**src/rtl/pipelined_ripple_subtractor_pkg.sv**
```systemverilog
// Shared arithmetic package: beat width plus the S1 beat and S2 result payloads.
package arith_pkg;

  localparam int unsigned WIDTH = 4;

  // One input beat as captured in S1.
  typedef struct packed {
    logic [WIDTH-1:0] A;
    logic [WIDTH-1:0] B;
    logic             first;
    logic             last;
    logic             bin;
  } beat_t;

  // One difference beat as held in S2.
  typedef struct packed {
    logic [WIDTH-1:0] D;
    logic             bout;
    logic             last;
  } result_t;

endpackage

```
**src/rtl/pipelined_ripple_subtractor_if.sv**
```systemverilog
// Beat stream interface of the pipelined ripple subtractor.
// The ovf signal exists only when PIPELINED_RIPPLE_SUB_OVF_EN is defined.
interface pipelined_ripple_subtractor_if;

  logic [arith_pkg::WIDTH-1:0] A;
  logic [arith_pkg::WIDTH-1:0] B;
  logic                        bin;
  logic                        in_first;
  logic                        in_last;
  logic                        in_valid;
  logic                        in_ready;
  logic [arith_pkg::WIDTH-1:0] D;
  logic                        bout;
  logic                        out_last;
  logic                        out_valid;
  logic                        out_ready;
`ifdef PIPELINED_RIPPLE_SUB_OVF_EN
  logic                        ovf;
`endif

  // Producer of operand beats and consumer of difference beats.
  modport master (
    output A, B, bin, in_first, in_last, in_valid, out_ready,
    input  in_ready, D, bout, out_last, out_valid
`ifdef PIPELINED_RIPPLE_SUB_OVF_EN
    , input ovf
`endif
  );

  // The subtractor itself.
  modport slave (
    input  A, B, bin, in_first, in_last, in_valid, out_ready,
    output in_ready, D, bout, out_last, out_valid
`ifdef PIPELINED_RIPPLE_SUB_OVF_EN
    , output ovf
`endif
  );

endinterface

```
**src/rtl/pipelined_ripple_subtractor_ripple.sv**
```systemverilog
// Combinational WIDTH-bit ripple chain of full subtractors: {bout, D} = A - B - bin.
module ripple_subtractor #(
  parameter int unsigned WIDTH = arith_pkg::WIDTH
) (
  input  logic [WIDTH-1:0] A,
  input  logic [WIDTH-1:0] B,
  input  logic             bin,
  output logic [WIDTH-1:0] D,
  output logic             bout
);

  logic [WIDTH:0] br;

  // Bit-serial borrow ripple, LSB first.
  always_comb begin
    br    = '0;
    D     = '0;
    br[0] = bin;
    for (int i = 0; i < WIDTH; i++) begin
      D[i]    = A[i] ^ B[i] ^ br[i];
      br[i+1] = (~A[i] & B[i]) | (~(A[i] ^ B[i]) & br[i]);
    end
  end

  assign bout = br[WIDTH];

endmodule

```
**src/rtl/pipelined_ripple_subtractor.sv**
```systemverilog
// Two-stage multi-beat subtractor D = A - B - bin, LSB beat first, borrow
// chained between beats of a frame. S1 registers the input beat, S2 the result.
// Optional: PIPELINED_RIPPLE_SUB_OVF_EN adds the frame signed-overflow flag ovf.
module pipelined_ripple_subtractor
  import arith_pkg::*;
(
  input  logic                          clk,
  input  logic                          rst,
  pipelined_ripple_subtractor_if.slave  io
);

  beat_t            s1_q;
  logic             s1_valid_q;
  result_t          s2_q;
  logic             s2_valid_q;
  logic             brw_q;

  logic             s1_move_c;
  logic             in_xfer_c;
  logic             borrow_in_c;
  logic [WIDTH-1:0] d_c;
  logic             bout_c;

  // S1 drains into S2 when S2 is empty or is being consumed this cycle.
  assign s1_move_c   = s1_valid_q && (!s2_valid_q || io.out_ready);
  assign io.in_ready = !s1_valid_q || s1_move_c;
  assign in_xfer_c   = io.in_valid && io.in_ready;

  // A first beat starts a fresh chain from its own bin; later beats use brw.
  assign borrow_in_c = s1_q.first ? s1_q.bin : brw_q;

  ripple_subtractor #(.WIDTH(WIDTH)) u_sub (
    .A    (s1_q.A),
    .B    (s1_q.B),
    .bin  (borrow_in_c),
    .D    (d_c),
    .bout (bout_c)
  );

  // S1 input register.
  always_ff @(posedge clk) begin
    if (rst) begin
      s1_valid_q <= 1'b0;
      s1_q       <= '0;
    end else if (in_xfer_c) begin
      s1_valid_q <= 1'b1;
      s1_q       <= '{A: io.A, B: io.B, first: io.in_first, last: io.in_last, bin: io.bin};
    end else if (s1_move_c) begin
      s1_valid_q <= 1'b0;
    end
  end

  // S2 output register and inter-beat borrow.
  always_ff @(posedge clk) begin
    if (rst) begin
      s2_valid_q <= 1'b0;
      s2_q       <= '0;
      brw_q      <= 1'b0;
    end else if (s1_move_c) begin
      s2_valid_q <= 1'b1;
      s2_q       <= '{D: d_c, bout: bout_c, last: s1_q.last};
      brw_q      <= bout_c;
    end else if (s2_valid_q && io.out_ready) begin
      s2_valid_q <= 1'b0;
    end
  end

  assign io.D         = s2_q.D;
  assign io.bout      = s2_q.bout;
  assign io.out_last  = s2_q.last;
  assign io.out_valid = s2_valid_q;

`ifdef PIPELINED_RIPPLE_SUB_OVF_EN
  logic ovf_c;
  logic s2_ovf_q;

  // Signed overflow judged on the MSBs of the last beat only.
  assign ovf_c = s1_q.last && (s1_q.A[WIDTH-1] != s1_q.B[WIDTH-1])
                           && (d_c[WIDTH-1] != s1_q.A[WIDTH-1]);

  // ovf travels with its S2 beat.
  always_ff @(posedge clk) begin
    if (rst) begin
      s2_ovf_q <= 1'b0;
    end else if (s1_move_c) begin
      s2_ovf_q <= ovf_c;
    end
  end

  assign io.ovf = s2_ovf_q;
`endif

endmodule
```
**src/flat_wrapper.sv**
```systemverilog
// flat-port wrapper written by rule: the top's interface ports become plain ports
module pipelined_ripple_subtractor_flat import arith_pkg::*;
  (clk, rst, io_A, io_B, io_bin, io_in_first, io_in_last, io_in_valid, io_out_ready, io_in_ready, io_D, io_bout, io_out_last, io_out_valid);
  pipelined_ripple_subtractor_if io_i ();
  input  logic clk;
  input  logic rst;
  input wire logic [$bits(io_i.A)-1:0] io_A;
  input wire logic [$bits(io_i.B)-1:0] io_B;
  input wire logic [$bits(io_i.bin)-1:0] io_bin;
  input wire logic [$bits(io_i.in_first)-1:0] io_in_first;
  input wire logic [$bits(io_i.in_last)-1:0] io_in_last;
  input wire logic [$bits(io_i.in_valid)-1:0] io_in_valid;
  input wire logic [$bits(io_i.out_ready)-1:0] io_out_ready;
  output wire logic [$bits(io_i.in_ready)-1:0] io_in_ready;
  output wire logic [$bits(io_i.D)-1:0] io_D;
  output wire logic [$bits(io_i.bout)-1:0] io_bout;
  output wire logic [$bits(io_i.out_last)-1:0] io_out_last;
  output wire logic [$bits(io_i.out_valid)-1:0] io_out_valid;
  assign io_i.A = io_A;
  assign io_i.B = io_B;
  assign io_i.bin = io_bin;
  assign io_i.in_first = io_in_first;
  assign io_i.in_last = io_in_last;
  assign io_i.in_valid = io_in_valid;
  assign io_i.out_ready = io_out_ready;
  assign io_in_ready = io_i.in_ready;
  assign io_D = io_i.D;
  assign io_bout = io_i.bout;
  assign io_out_last = io_i.out_last;
  assign io_out_valid = io_i.out_valid;
  pipelined_ripple_subtractor u_core (.clk(clk), .rst(rst), .io(io_i));
endmodule
```
**config.mk**
```make
export PLATFORM = asap7
export DESIGN_NAME = pipelined_ripple_subtractor_flat
export DESIGN_NICKNAME = d
export VERILOG_FILES = /design/src/rtl/pipelined_ripple_subtractor_pkg.sv /design/src/rtl/pipelined_ripple_subtractor_if.sv /design/src/rtl/pipelined_ripple_subtractor_ripple.sv /design/src/rtl/pipelined_ripple_subtractor.sv /design/src/flat_wrapper.sv
export SDC_FILE = /design/constraint.sdc
export NUM_CORES = 1
export LEC_CHECK = 0
export BUFFER_PORTS_ARGS = -buffer_cell BUFx3_ASAP7_75t_R
export CAP_MARGIN = 20
export CORE_MARGIN = 1
export CORE_UTILIZATION = 47
export CORNER = TC
export CTS_CLUSTER_SIZE = 10
export DETAILED_ROUTE_END_ITERATION = 10
export PLACE_DENSITY = 0.75
export SLEW_MARGIN = 20
export SYNTH_ARGS = -nofsm -noshare
export SYNTH_HDL_FRONTEND = slang
export SYNTH_SLANG_ARGS = --single-unit
```
**constraint.sdc**
```tcl
# times in ps, capacitances in fF
create_clock -name clk -period 300 [get_ports clk]
set_input_delay 60 -clock clk [delete_from_list [all_inputs] [get_ports clk]]
set_output_delay 60 -clock clk [all_outputs]
set_load 1 [all_outputs]
```
# Word-level counts from Yosys, hierarchy flattened
# Index checks and enable logic that the tools add are counted.
# op_classes
bitwise	28
n_reduce_logical	9
n_mux	5
# ops
op	n
$and A1 B1 Y1	8
$not A1 Y1	8
$xor A1 B1 Y1	8
$mux W1	5
$or A1 B1 Y1	4
$reduce_bool A2 Y1	2
$logic_and A1 B1 Y1	3
$logic_not A1 Y1	2
$logic_or A1 B1 Y1	2
# totals
regBits	19

# Logic depth before layout (Yosys ltp)
# Gate-level depths: netlist of the first run.
# depth
ltp_word	10
ltp_mapped	12

# Hierarchy
# From an unflattened synthesis of the first run, not the netlist that was laid out.
# unflattened
hier_cells	100
area_unflattened_um2	12.962
# by_module_without_submodules
mod	area_each_um2	cells_each	seq_area_each_um2	instances
pipelined_ripple_subtractor	11.562	88	5.540	1
ripple_subtractor	1.400	12	0.000	1

# Least setup slack after synthesis of the first run
# OpenSTA, ideal clock, no wires.
# synth_timing
path_type	register -> register
startpoint	reg u_core.s1_q[2] (netlist bit)
endpoint	reg u_core.s2_q (netlist bit u_core.io.D[3])
path_stages_with_launch	12
arrival_time_ps	307.1
period_less_slack_ps	313.9
slack_ps	-13.9
path_buffers	0
cell_sequence	DFFHQNx1 NAND2x1 OA21x2 FAx1 INVx1 FAx1 INVx1 FAx1 INVx1 FAx1 OR3x1 OA211x2
# synth_via
elab_chain_len	8
# synth_rtl
element	line_no	source
start, declared	pipelined_ripple_subtractor.sv:12	beat_t s1_q;
start signal, assigned	pipelined_ripple_subtractor.sv:47	s1_q <= '{A: io.A, B: io.B, first: io.in_first, last: io.in_last, bin: io.bin};
$mux W1	pipelined_ripple_subtractor.sv:30	assign borrow_in_c = s1_q.first ? s1_q.bin : brw_q;
$and A1 B1 Y1	pipelined_ripple_subtractor_ripple.sv:21	br[i+1] = (~A[i] & B[i]) | (~(A[i] ^ B[i]) & br[i]);
$or A1 B1 Y1	pipelined_ripple_subtractor_ripple.sv:21	
$and A1 B1 Y1	pipelined_ripple_subtractor_ripple.sv:21	
$or A1 B1 Y1	pipelined_ripple_subtractor_ripple.sv:21	
$and A1 B1 Y1	pipelined_ripple_subtractor_ripple.sv:21	
$or A1 B1 Y1	pipelined_ripple_subtractor_ripple.sv:21	
$xor A1 B1 Y1	pipelined_ripple_subtractor_ripple.sv:20	D[i] = A[i] ^ B[i] ^ br[i];
net u_core.d_c[3]	pipelined_ripple_subtractor.sv:21	logic [WIDTH-1:0] d_c;
end signal, assigned	pipelined_ripple_subtractor.sv:61	s2_q <= '{D: d_c, bout: bout_c, last: s1_q.last};
end, declared	pipelined_ripple_subtractor.sv:14	result_t s2_q;
# The timed path passes the listed nets, and every way through them passes these cells.
# A chain may end at the register's enable or synchronous reset.

==> results.yml, run 1 <==
drt:
  drc: 0
  vias: 834
  firstDrtPassIters: 2
  totalWireLength_microns: 192
  ant_nets: 0
  avgViaCountPerCell: 5.346
  first_iter_violations: 21
  wl_per_cell_microns: 1.231
worst_hold_path:
  whs_path_depth: 2
  hp-class: "in2reg"
  min_from: "rst"
  whs_endpoint: "u_core.s1_valid_q"
critical_path:
  crit_fanout: 2
  max_stage_delay_ps: 64
  cp_slowest_cell: "DFFHQNx1"
  start_kind: "register"
  worst_r2r_path_depth: 11
  crit_path_end_kind: "register"
  crit_chain: "NAND2x1 -> OA21x2 -> FAx1 -> INVx1 -> FAx1 -> INVx1 -> FAx1 -> INVx1 -> FAx1 -> OR3x1 -> OA211x2"
  cp-startpoint: "u_core.io.bout"
  r2r-start: "u_core.io.bout"
  worstSetupPathType: "reg2reg"
  r2r_slack_ps: -24
  worst_path_most_repeated_cell: "FAx1"
  arrival_ps: 371
  worstReg2RegEnd: "u_core.io.D[3]"
  cp.required_ps: 347
sta:
  final-setup-viol-count: 2
  fmax_ghz: 3.083
  worst_slew_pin_slew_ps: 76.17
  worst_slack_ps: -24.35
  slew_violations: 0
  whs_ps: 21.77
  min_period_ps: 324.3
  rsz0062_at_grt: "yes"
  skew_ps: 4.361
  hold_viol: 0
  relSlewSlack: 0.7620
  period_share: 1.081
floorplanning:
  coreArea_sq_um: 24.93
  num_io_pins: 23
  die_x_microns: 7.192
  rows: 18
  initial_core_util: 0.5082
  dieHeight_microns: 7.192
  die_area_sq_um: 51.72
global_route:
  grt_max_degree: 13
  groute.usage.overall: 0.05127
  grt_overflow: 0
  grt_pass1_vias: 850
  grt_pass1_wl_microns: 332
clock_tree:
  cts_sinks: 19
  clk_path_buf_depth: 2
  cts_tree: "built"
  clk_latency_ps: 47
  clockRootBuffer: "BUFx2"
  cts_max_level: 1
  path_clk_slew_ps: 36
  cts.repair.resized: 0
  numCtsBuffers: 3
placed_design:
  port_buffers: 22
  hpwl_microns: 156
  gp_congestion: 0.4666
synthesis:
  netlist_area_sq_um: 12.67
  yosys-top-cells-count: "INVx1 (26), DFFHQNx1 (19), OA211x2 (11)"
  synthesis.nets: 117
  yosys.area.top_type: "DFFHQNx1"
  ys_ff_latch: 19
  syn_area_per_cell_sq_um: 0.1293
  synth.most_common_cell: "INVx1"
  dominantRegCellSynth: "DFFHQNx1"
  ys_seq_area_frac: 0.4373
  ys.warnings.count: 1
  synthArstFlopShare: 0
  synth_cell_types: 16
  yosys-top-cells-area: "DFFHQNx1 (44%), OA211x2 (10%), INVx1 (9.0%)"
  synth_top_area_frac: 0.4373
  syn-instance-count: 98
power_and_ir_drop:
  vdd_drop_max_mv: 8.766
  p_per_area_nw_per_um2: 11970
  p_leak_nw: 12.78
  finalPower_mw: 0.1891
finish:
  area_growth_pct: 24.74
  nets: 140
  fillers: 145
  diodes: 0
  drive_above_1_share: 0.4000
job:
  drv_cap: 0
run_status:
  outcome: "finished with violations"
  violations: "negative setup slack"
==> metrics by stage <==
step	setup WS [ps]	util	TNS (ps)	cells	instance area, sq um
2_1_floorplan	-13.86	-	-20.03	98	12.67
3_3_place_gp	-14.68	0.6076	-23.30	152	15.15
3_5_place_dp	-23.43	0.6076	-38.15	152	15.15
4_1_cts	-25.21	0.6339	-46.16	156	15.80
5_1_grt	-36.81	0.6339	-68.77	156	15.80
6_report	-24.35	0.6339	-43.91	156	15.80
==> layer usage <==
layer	track usage	wire, microns	vias up
M1	-	-	343
M6	0	0	0
M7	0	0	-
M4	0.01803	15	13
M2	0.1030	74	440
M3	0.09182	84	38
M5	0.04188	18	0
==> cells in the final DEF, fill, tap and decap left out <==
cell	count
BUFx3	24
FAx1	4
AO21x1	6
OA211x2	11
BUFx24	1
NAND2x2	1
AOI21x1	7
OA21x2	2
INVx1	26
NOR2x1	2
DFFHQNx1	19
OA31x2	1
NAND2x1	1
OR3x1	7
OR2x2	5
BUFx2	3
==> critical path, delay by kind of cell, from the launching register on <==
kind | cells | cell delay (ps)
DFF | 1 | 64
buffers and inverters | 3 | 54
adders and majority gates | 4 | 108
AOI/OAI and AO/OA | 2 | 55
and+or+nand+nor | 2 | 43
==> power breakdown <==
part | total (mW) | internal (mW) | switching, mW
clock network | 0.0686 | 0.0433 | 0.0253
logic | 0.0358 | 0.0202 | 0.0156
registers | 0.0848 | 0.0807 | 0.00402
==> logic make-up (layout without fill, tap and decap cells) <==
logic type,count (synthesis),in the layout,synth area share
AO/OA/AOI/OAI,27,27,0.2405
adder cells (fa/ha/maj),4,4,0.06444
buffers and inverters,32,54,0.1427
flip-flops,19,19,0.4373
AND/OR/NAND/NOR,16,16,0.1151
==> registers in the layout, indices dropped and copies added (netlist names) <==
register	count
u_core.io.D	4
u_core.io.bout	1
u_core.io.out_last	1
u_core.s1_valid_q	1
u_core.s1_q	11
u_core.io.out_valid	1
==> worst max path at each step <==
| stage | end |
|---|---|
| finish | u_core.io.D[3] |
| global route | u_core.io.D[3] |
| CTS | u_core.io.D[3] |
| detailed placement | u_core.io.D[3] |
| global placement | u_core.io.D[3] |
| floorplan | u_core.io.D[3] |
==> final cells by class <==
type / instances / area, sq um / share of cell area
Multi-Input combinational cell: 47 / 5.322 / 0.3367
Timing Repair Buffer: 24 / 2.100 / 0.1328
Tap cell: 36 / 1.050 / 0.06642
Inverter: 26 / 1.137 / 0.07196
Clock buffer: 4 / 0.6561 / 0.04151
Sequential cell: 19 / 5.540 / 0.3506
==> what timing repair did <==
action | 4_1_cts | 5_1_grt
endpoints found under the setup margin | 2 | 2
pin swaps | 2 | 1
hold buffers | 0 | 0
setup buffers | 0 | 0
Note: power is estimated with default switching activity, not from simulation.
==> inputs of run 2 (changes only) <==
Settings changed: RECOVER_POWER set to 50.
==> run 2 against run 1 <==
Net effect:
- the flow still finishes with violations (negative setup slack)
- global-route usage is the same
- setup slack worse by 0.15 ps
- combinational power down 3%
- maximum frequency about the same
- non-clock buffer count unchanged
- total power shrank 0.41%
- via count is 0.12% lower
- sequential share of layout area rose by 0.29 points
==> results.yml, run 2 (synthesis results as in run 1) <==
clock_tree:
  numCtsBuffers: 3
  clk_path_buf_depth: 2
  cts_tree: "built"
  clockRootBuffer: "BUFx2"
  cts.repair.resized: 0
  cts_setup_buffers: 0
  cts_sinks: 19
  path_clk_slew_ps: 37
  clk_latency_ps: 47
  cts_max_level: 1
power_and_ir_drop:
  p_per_area_nw_per_um2: 12020
  clkPwrFrac: 0.364
  swShare: 0.2376
  p_leak_nw: 12.48
  p_seq_frac: 0.450
  p_int_mw: 0.1436
  p_switching_mw: 0.04477
  vdd_drop_max_mv: 8.765
  comb_power_share: 0.186
global_route:
  grt_max_degree: 13
  grt_pass1_vias: 850
  groute.usage.overall: 0.05127
  grt_pass1_wl_microns: 332
  grt_overflow: 0
sta:
  tns_ps: -43.89
  skew_ps: 4.365
  final-setup-viol-count: 2
  min_period_ps: 324.5
  relSlewSlack: 0.6830
  fmax_ghz: 3.082
  slew_violations: 0
  hold_viol: 0
  worst_slew_pin_slew_ps: 101.4
  worst_slack_ps: -24.50
  period_share: 1.082
  rsz0062_at_grt: "yes"
drt:
  dr_wl_m3_microns: 86
  route.m4.wl_microns: 14
  top_layer_used: "M5"
  wl_m2_microns: 74
  ant_nets: 0
  firstDrtPassIters: 2
  vias: 833
  totalWireLength_microns: 193
  wl_per_cell_microns: 1.237
  first_iter_violations: 26
  avgViaCountPerCell: 5.340
  drc: 0
critical_path:
  worstSetupPathType: "reg2reg"
  arrival_ps: 371
  crit_family: "adder cells"
  crit_chain: "NAND2x1 -> OA21x2 -> FAx1 -> INVx1 -> FAx1 -> INVx1 -> FAx1 -> INVx1 -> FAx1 -> OR3x1 -> OA211x2"
  worst_path_most_repeated_cell: "FAx1"
  start_kind: "register"
  cp_slowest_cell: "DFFHQNx1"
  crit_fanout: 2
  crit_buf_inv: 3
  cp.required_ps: 347
  crit_path_end_kind: "register"
  max_stage_delay_ps: 64
  r2r_slack_ps: -25
finish:
  final_area_sq_um: 15.67
  nets: 140
  top_register: "u_core.s1_q"
  largest_register_ffs: 11
  final_common_cell: "INVx1"
  drive_above_1_share: 0.3917
  final_cell_mix: "INVx1 (26), BUFx3 (19), DFFHQNx1 (19)"
  layout.cells.non_filler: 156
  area_growth_pct: 23.71
  diodes: 0
floorplanning:
  die_area_sq_um: 51.72
  rows: 18
  initial_core_util: 0.5082
  die_x_microns: 7.192
  num_io_pins: 23
  dieHeight_microns: 7.192
  coreArea_sq_um: 24.93
job:
  drv_cap: 0
placed_design:
  place_area_sq_um: 15.15
  placed_cells: 152
  port_buffers: 22
  hpwl_microns: 156
  gp_congestion: 0.4666
worst_hold_path:
  hp-class: "in2reg"
run_status:
  violations: "negative setup slack"
  outcome: "finished with violations"
## run 2: cell type report
type                            instances  area [sq um]
Clock buffer                            4        0.6561
Sequential cell                        19         5.540
Multi-Input combinational cell         47         5.263
Fill cell                             151         9.258
Tap cell                               36         1.050
Inverter                               26         1.137
Timing Repair Buffer                   24         2.027
## run 2: repair_timing
item,CTS,global route
hold buffers,0,0
hold endpoints to repair,0,0
pin swaps,2,1
endpoints found under the setup margin,2,2
## run 2: per-stage QoR
stage	util	hold slack (ps)	total power, mW	setup WS (ps)
2_1_floorplan	-	51.38	0.1150	-13.86
3_3_place_gp	0.6076	54.42	0.1233	-14.68
3_5_place_dp	0.6076	55.12	0.1240	-23.43
4_1_cts	0.6339	21.98	0.1897	-25.21
5_1_grt	0.6287	20.34	0.1936	-36.81
6_report	0.6287	21.61	0.1884	-24.50
## run 2: path summary, 6_finish.rpt
check / start / to / depth (start not counted)
hold / removal: rst / u_core.s1_valid_q / 2
hold reg to reg: u_core.s1_q[1] / u_core.s1_q[1] / 1
setup / recovery: u_core.io.bout / u_core.io.D[3] / 11
setup reg to reg: u_core.io.bout / u_core.io.D[3] / 11
## run 2: power groups by stage
stage / sequential [mW] / combinational (mW) / clock, mW
floorplan: 0.0872 / 0.0278 / 0
finish: 0.0848 / 0.0349 / 0.0687
CTS: 0.0848 / 0.0360 / 0.0689
detailed placement: 0.0880 / 0.0359 / 0
global route: 0.0851 / 0.0370 / 0.0715
global placement: 0.0879 / 0.0354 / 0
## run 2: metal layers
metal / global-route usage / vias to the layer above
M1: - / 343
M2: 0.1030 / 435
M3: 0.09182 / 42
M4: 0.01803 / 13
M5: 0.04188 / 0
M6: 0 / 0
M7: 0 / -
==> inputs of run 3 (changes only) <==
Settings changed: MAX_ROUTING_LAYER set to M5, RECOVER_POWER 50 to 25.
==> run 3 against run 2 <==
Net effect:
- the flow still finishes with violations (negative setup slack)
- design area is 0.47% higher
- first-iteration DRC count is 15% lower
- global-route usage is 1.5 points higher
- largest power group unchanged
- total power is 0.27% higher
- cell count stayed put
- largest cell class unchanged
- clock skew is 0.17 ps higher
- critical path depth stayed put
==> results.yml, run 3 (synthesis results as in run 1) <==
drt:
  firstDrtPassIters: 2
  wl_per_cell_microns: 1.237
  first_iter_violations: 22
  avgViaCountPerCell: 5.301
  totalWireLength_microns: 193
  vias: 827
  dr_wl_m3_microns: 87
  drc: 0
  ant_nets: 0
  top_layer_used: "M5"
  wl_m2_microns: 76
  route.m4.wl_microns: 14
clock_tree:
  clk_latency_ps: 47
  clk_path_buf_depth: 2
  cts.repair.resized: 0
  cts_max_level: 1
  path_clk_slew_ps: 36
  clockRootBuffer: "BUFx2"
  numCtsBuffers: 3
  cts_sinks: 19
  cts_setup_buffers: 0
  cts_tree: "built"
critical_path:
  crit_fanout: 2
  crit_path_end_kind: "register"
  arrival_ps: 372
  worst_path_most_repeated_cell: "FAx1"
  crit_chain: "NAND2x1 -> OA21x2 -> FAx1 -> INVx1 -> FAx1 -> INVx1 -> FAx1 -> INVx1 -> FAx1 -> OR3x1 -> OA211x2"
  start_kind: "register"
  max_stage_delay_ps: 64
  worst_r2r_path_depth: 11
  cp_slowest_cell: "DFFHQNx1"
  worstReg2RegEnd: "u_core.io.D[3]"
  cp.required_ps: 347
  r2r-start: "u_core.io.bout"
  r2r_slack_ps: -25
  worstSetupPathType: "reg2reg"
global_route:
  grt_pass1_vias: 835
  grt_max_degree: 13
  grt_pass1_wl_microns: 336
  groute.usage.overall: 0.06654
  grt_overflow: 0
floorplanning:
  coreArea_sq_um: 24.93
  num_io_pins: 23
  initial_core_util: 0.5082
  dieHeight_microns: 7.192
  rows: 18
  die_x_microns: 7.192
  die_area_sq_um: 51.72
finish:
  final_cell_mix: "INVx1 (26), BUFx3 (24), DFFHQNx1 (19)"
  fillers: 152
  final_common_cell: "INVx1"
  nets: 140
  top_register: "u_core.s1_q"
  largest_register_ffs: 11
  area_growth_pct: 24.28
  diodes: 0
  drive_above_1_share: 0.3917
sta:
  relSlewSlack: 0.6826
  worst_slack_ps: -25.03
  period_share: 1.083
  worst_slew_pin_slew_ps: 101.6
  rsz0062_at_grt: "yes"
  fmax_ghz: 3.077
  min_period_ps: 325.0
  slew_violations: 0
  final-setup-viol-count: 2
  hold_viol: 0
  skew_ps: 4.536
worst_hold_path:
  hp-class: "in2reg"
  whs_path_depth: 2
  whs_endpoint: "u_core.s1_valid_q"
  min_from: "rst"
job:
  drv_cap: 0
placed_design:
  hpwl_microns: 156.3
  port_buffers: 22
  gp_congestion: 0.5058
  pre_cts_ws_ps: -23.48
run_status:
  outcome: "finished with violations"
  violations: "negative setup slack"
power_and_ir_drop:
  p_per_area_nw_per_um2: 12000
  p_leak_nw: 12.73
  finalPower_mw: 0.1889
  vdd_drop_max_mv: 8.752
[run 3: cell types whose count changed in the layout (fill, tap and decap cells not counted)]
| cell | previous run | this run |
|---|---|---|
| BUFx2 | 8 | 3 |
| BUFx3 | 19 | 24 |
[run 3: through the flow]
| step | hold slack, ps | area [sq um] | utilization | TNS, ps | instances |
|---|---|---|---|---|---|
| floorplan | 51.38 | 12.67 | - | -20.03 | 98 |
| global placement | 54.43 | 15.15 | 0.6076 | -23.41 | 152 |
| detailed placement | 55.13 | 15.15 | 0.6076 | -38.25 | 152 |
| CTS | 21.98 | 15.80 | 0.6339 | -46.26 | 156 |
| global route | 20.38 | 15.75 | 0.6316 | -68.77 | 156 |
| finish | 21.82 | 15.75 | 0.6316 | -45.19 | 156 |
[run 3: how the worst max path moves through the flow]
stage	endpoint	cells after the start	start	slack, ps
2_1_floorplan	u_core.io.D[3]	11	u_core.s1_q[2]	-14
3_3_place_gp	u_core.io.D[3]	11	u_core.s1_q[2]	-15
3_5_place_dp	u_core.io.D[3]	11	u_core.s1_q[2]	-23
4_1_cts	u_core.io.D[3]	11	u_core.s1_q[2]	-25
5_1_grt	u_core.io.D[3]	11	u_core.s1_q[0]	-37
6_report	u_core.io.D[3]	11	u_core.io.bout	-25
[run 3: layout make-up]
class,count,area [sq um],area share
Timing Repair Buffer,24,2.100,0.1333
Multi-Input combinational cell,47,5.263,0.3343
Inverter,26,1.137,0.07222
Sequential cell,19,5.540,0.3519
Tap cell,36,1.050,0.06667
Clock buffer,4,0.6561,0.04167
[run 3: timing repair]
item | 4_1_cts | 5_1_grt
hold buffers | 0 | 0
pin swaps | 2 | 1
endpoints found under the setup margin | 2 | 2
hold endpoints to repair | 0 | 0
[run 3: where the power goes]
group | switching, mW | internal [mW]
sequential | 0.00404 | 0.0807
combinational | 0.0155 | 0.0201
clock | 0.0252 | 0.0433
[run 3: worst max-delay path, delay by kind of cell (launching register included)]
family | cells | cell delay (ps)
buffers and inverters | 3 | 53
AO/OA/AOI/OAI | 2 | 55
AND/OR/NAND/NOR | 2 | 43
adder cells (fa/ha/maj) | 4 | 108
flip-flops | 1 | 64
[run 3: metal layers]
layer	up-vias	global-route usage
M6	0	-
M5	0	0.03685
M4	13	0.01230
M7	-	-
M3	44	0.09557
M1	343	-
M2	427	0.1074
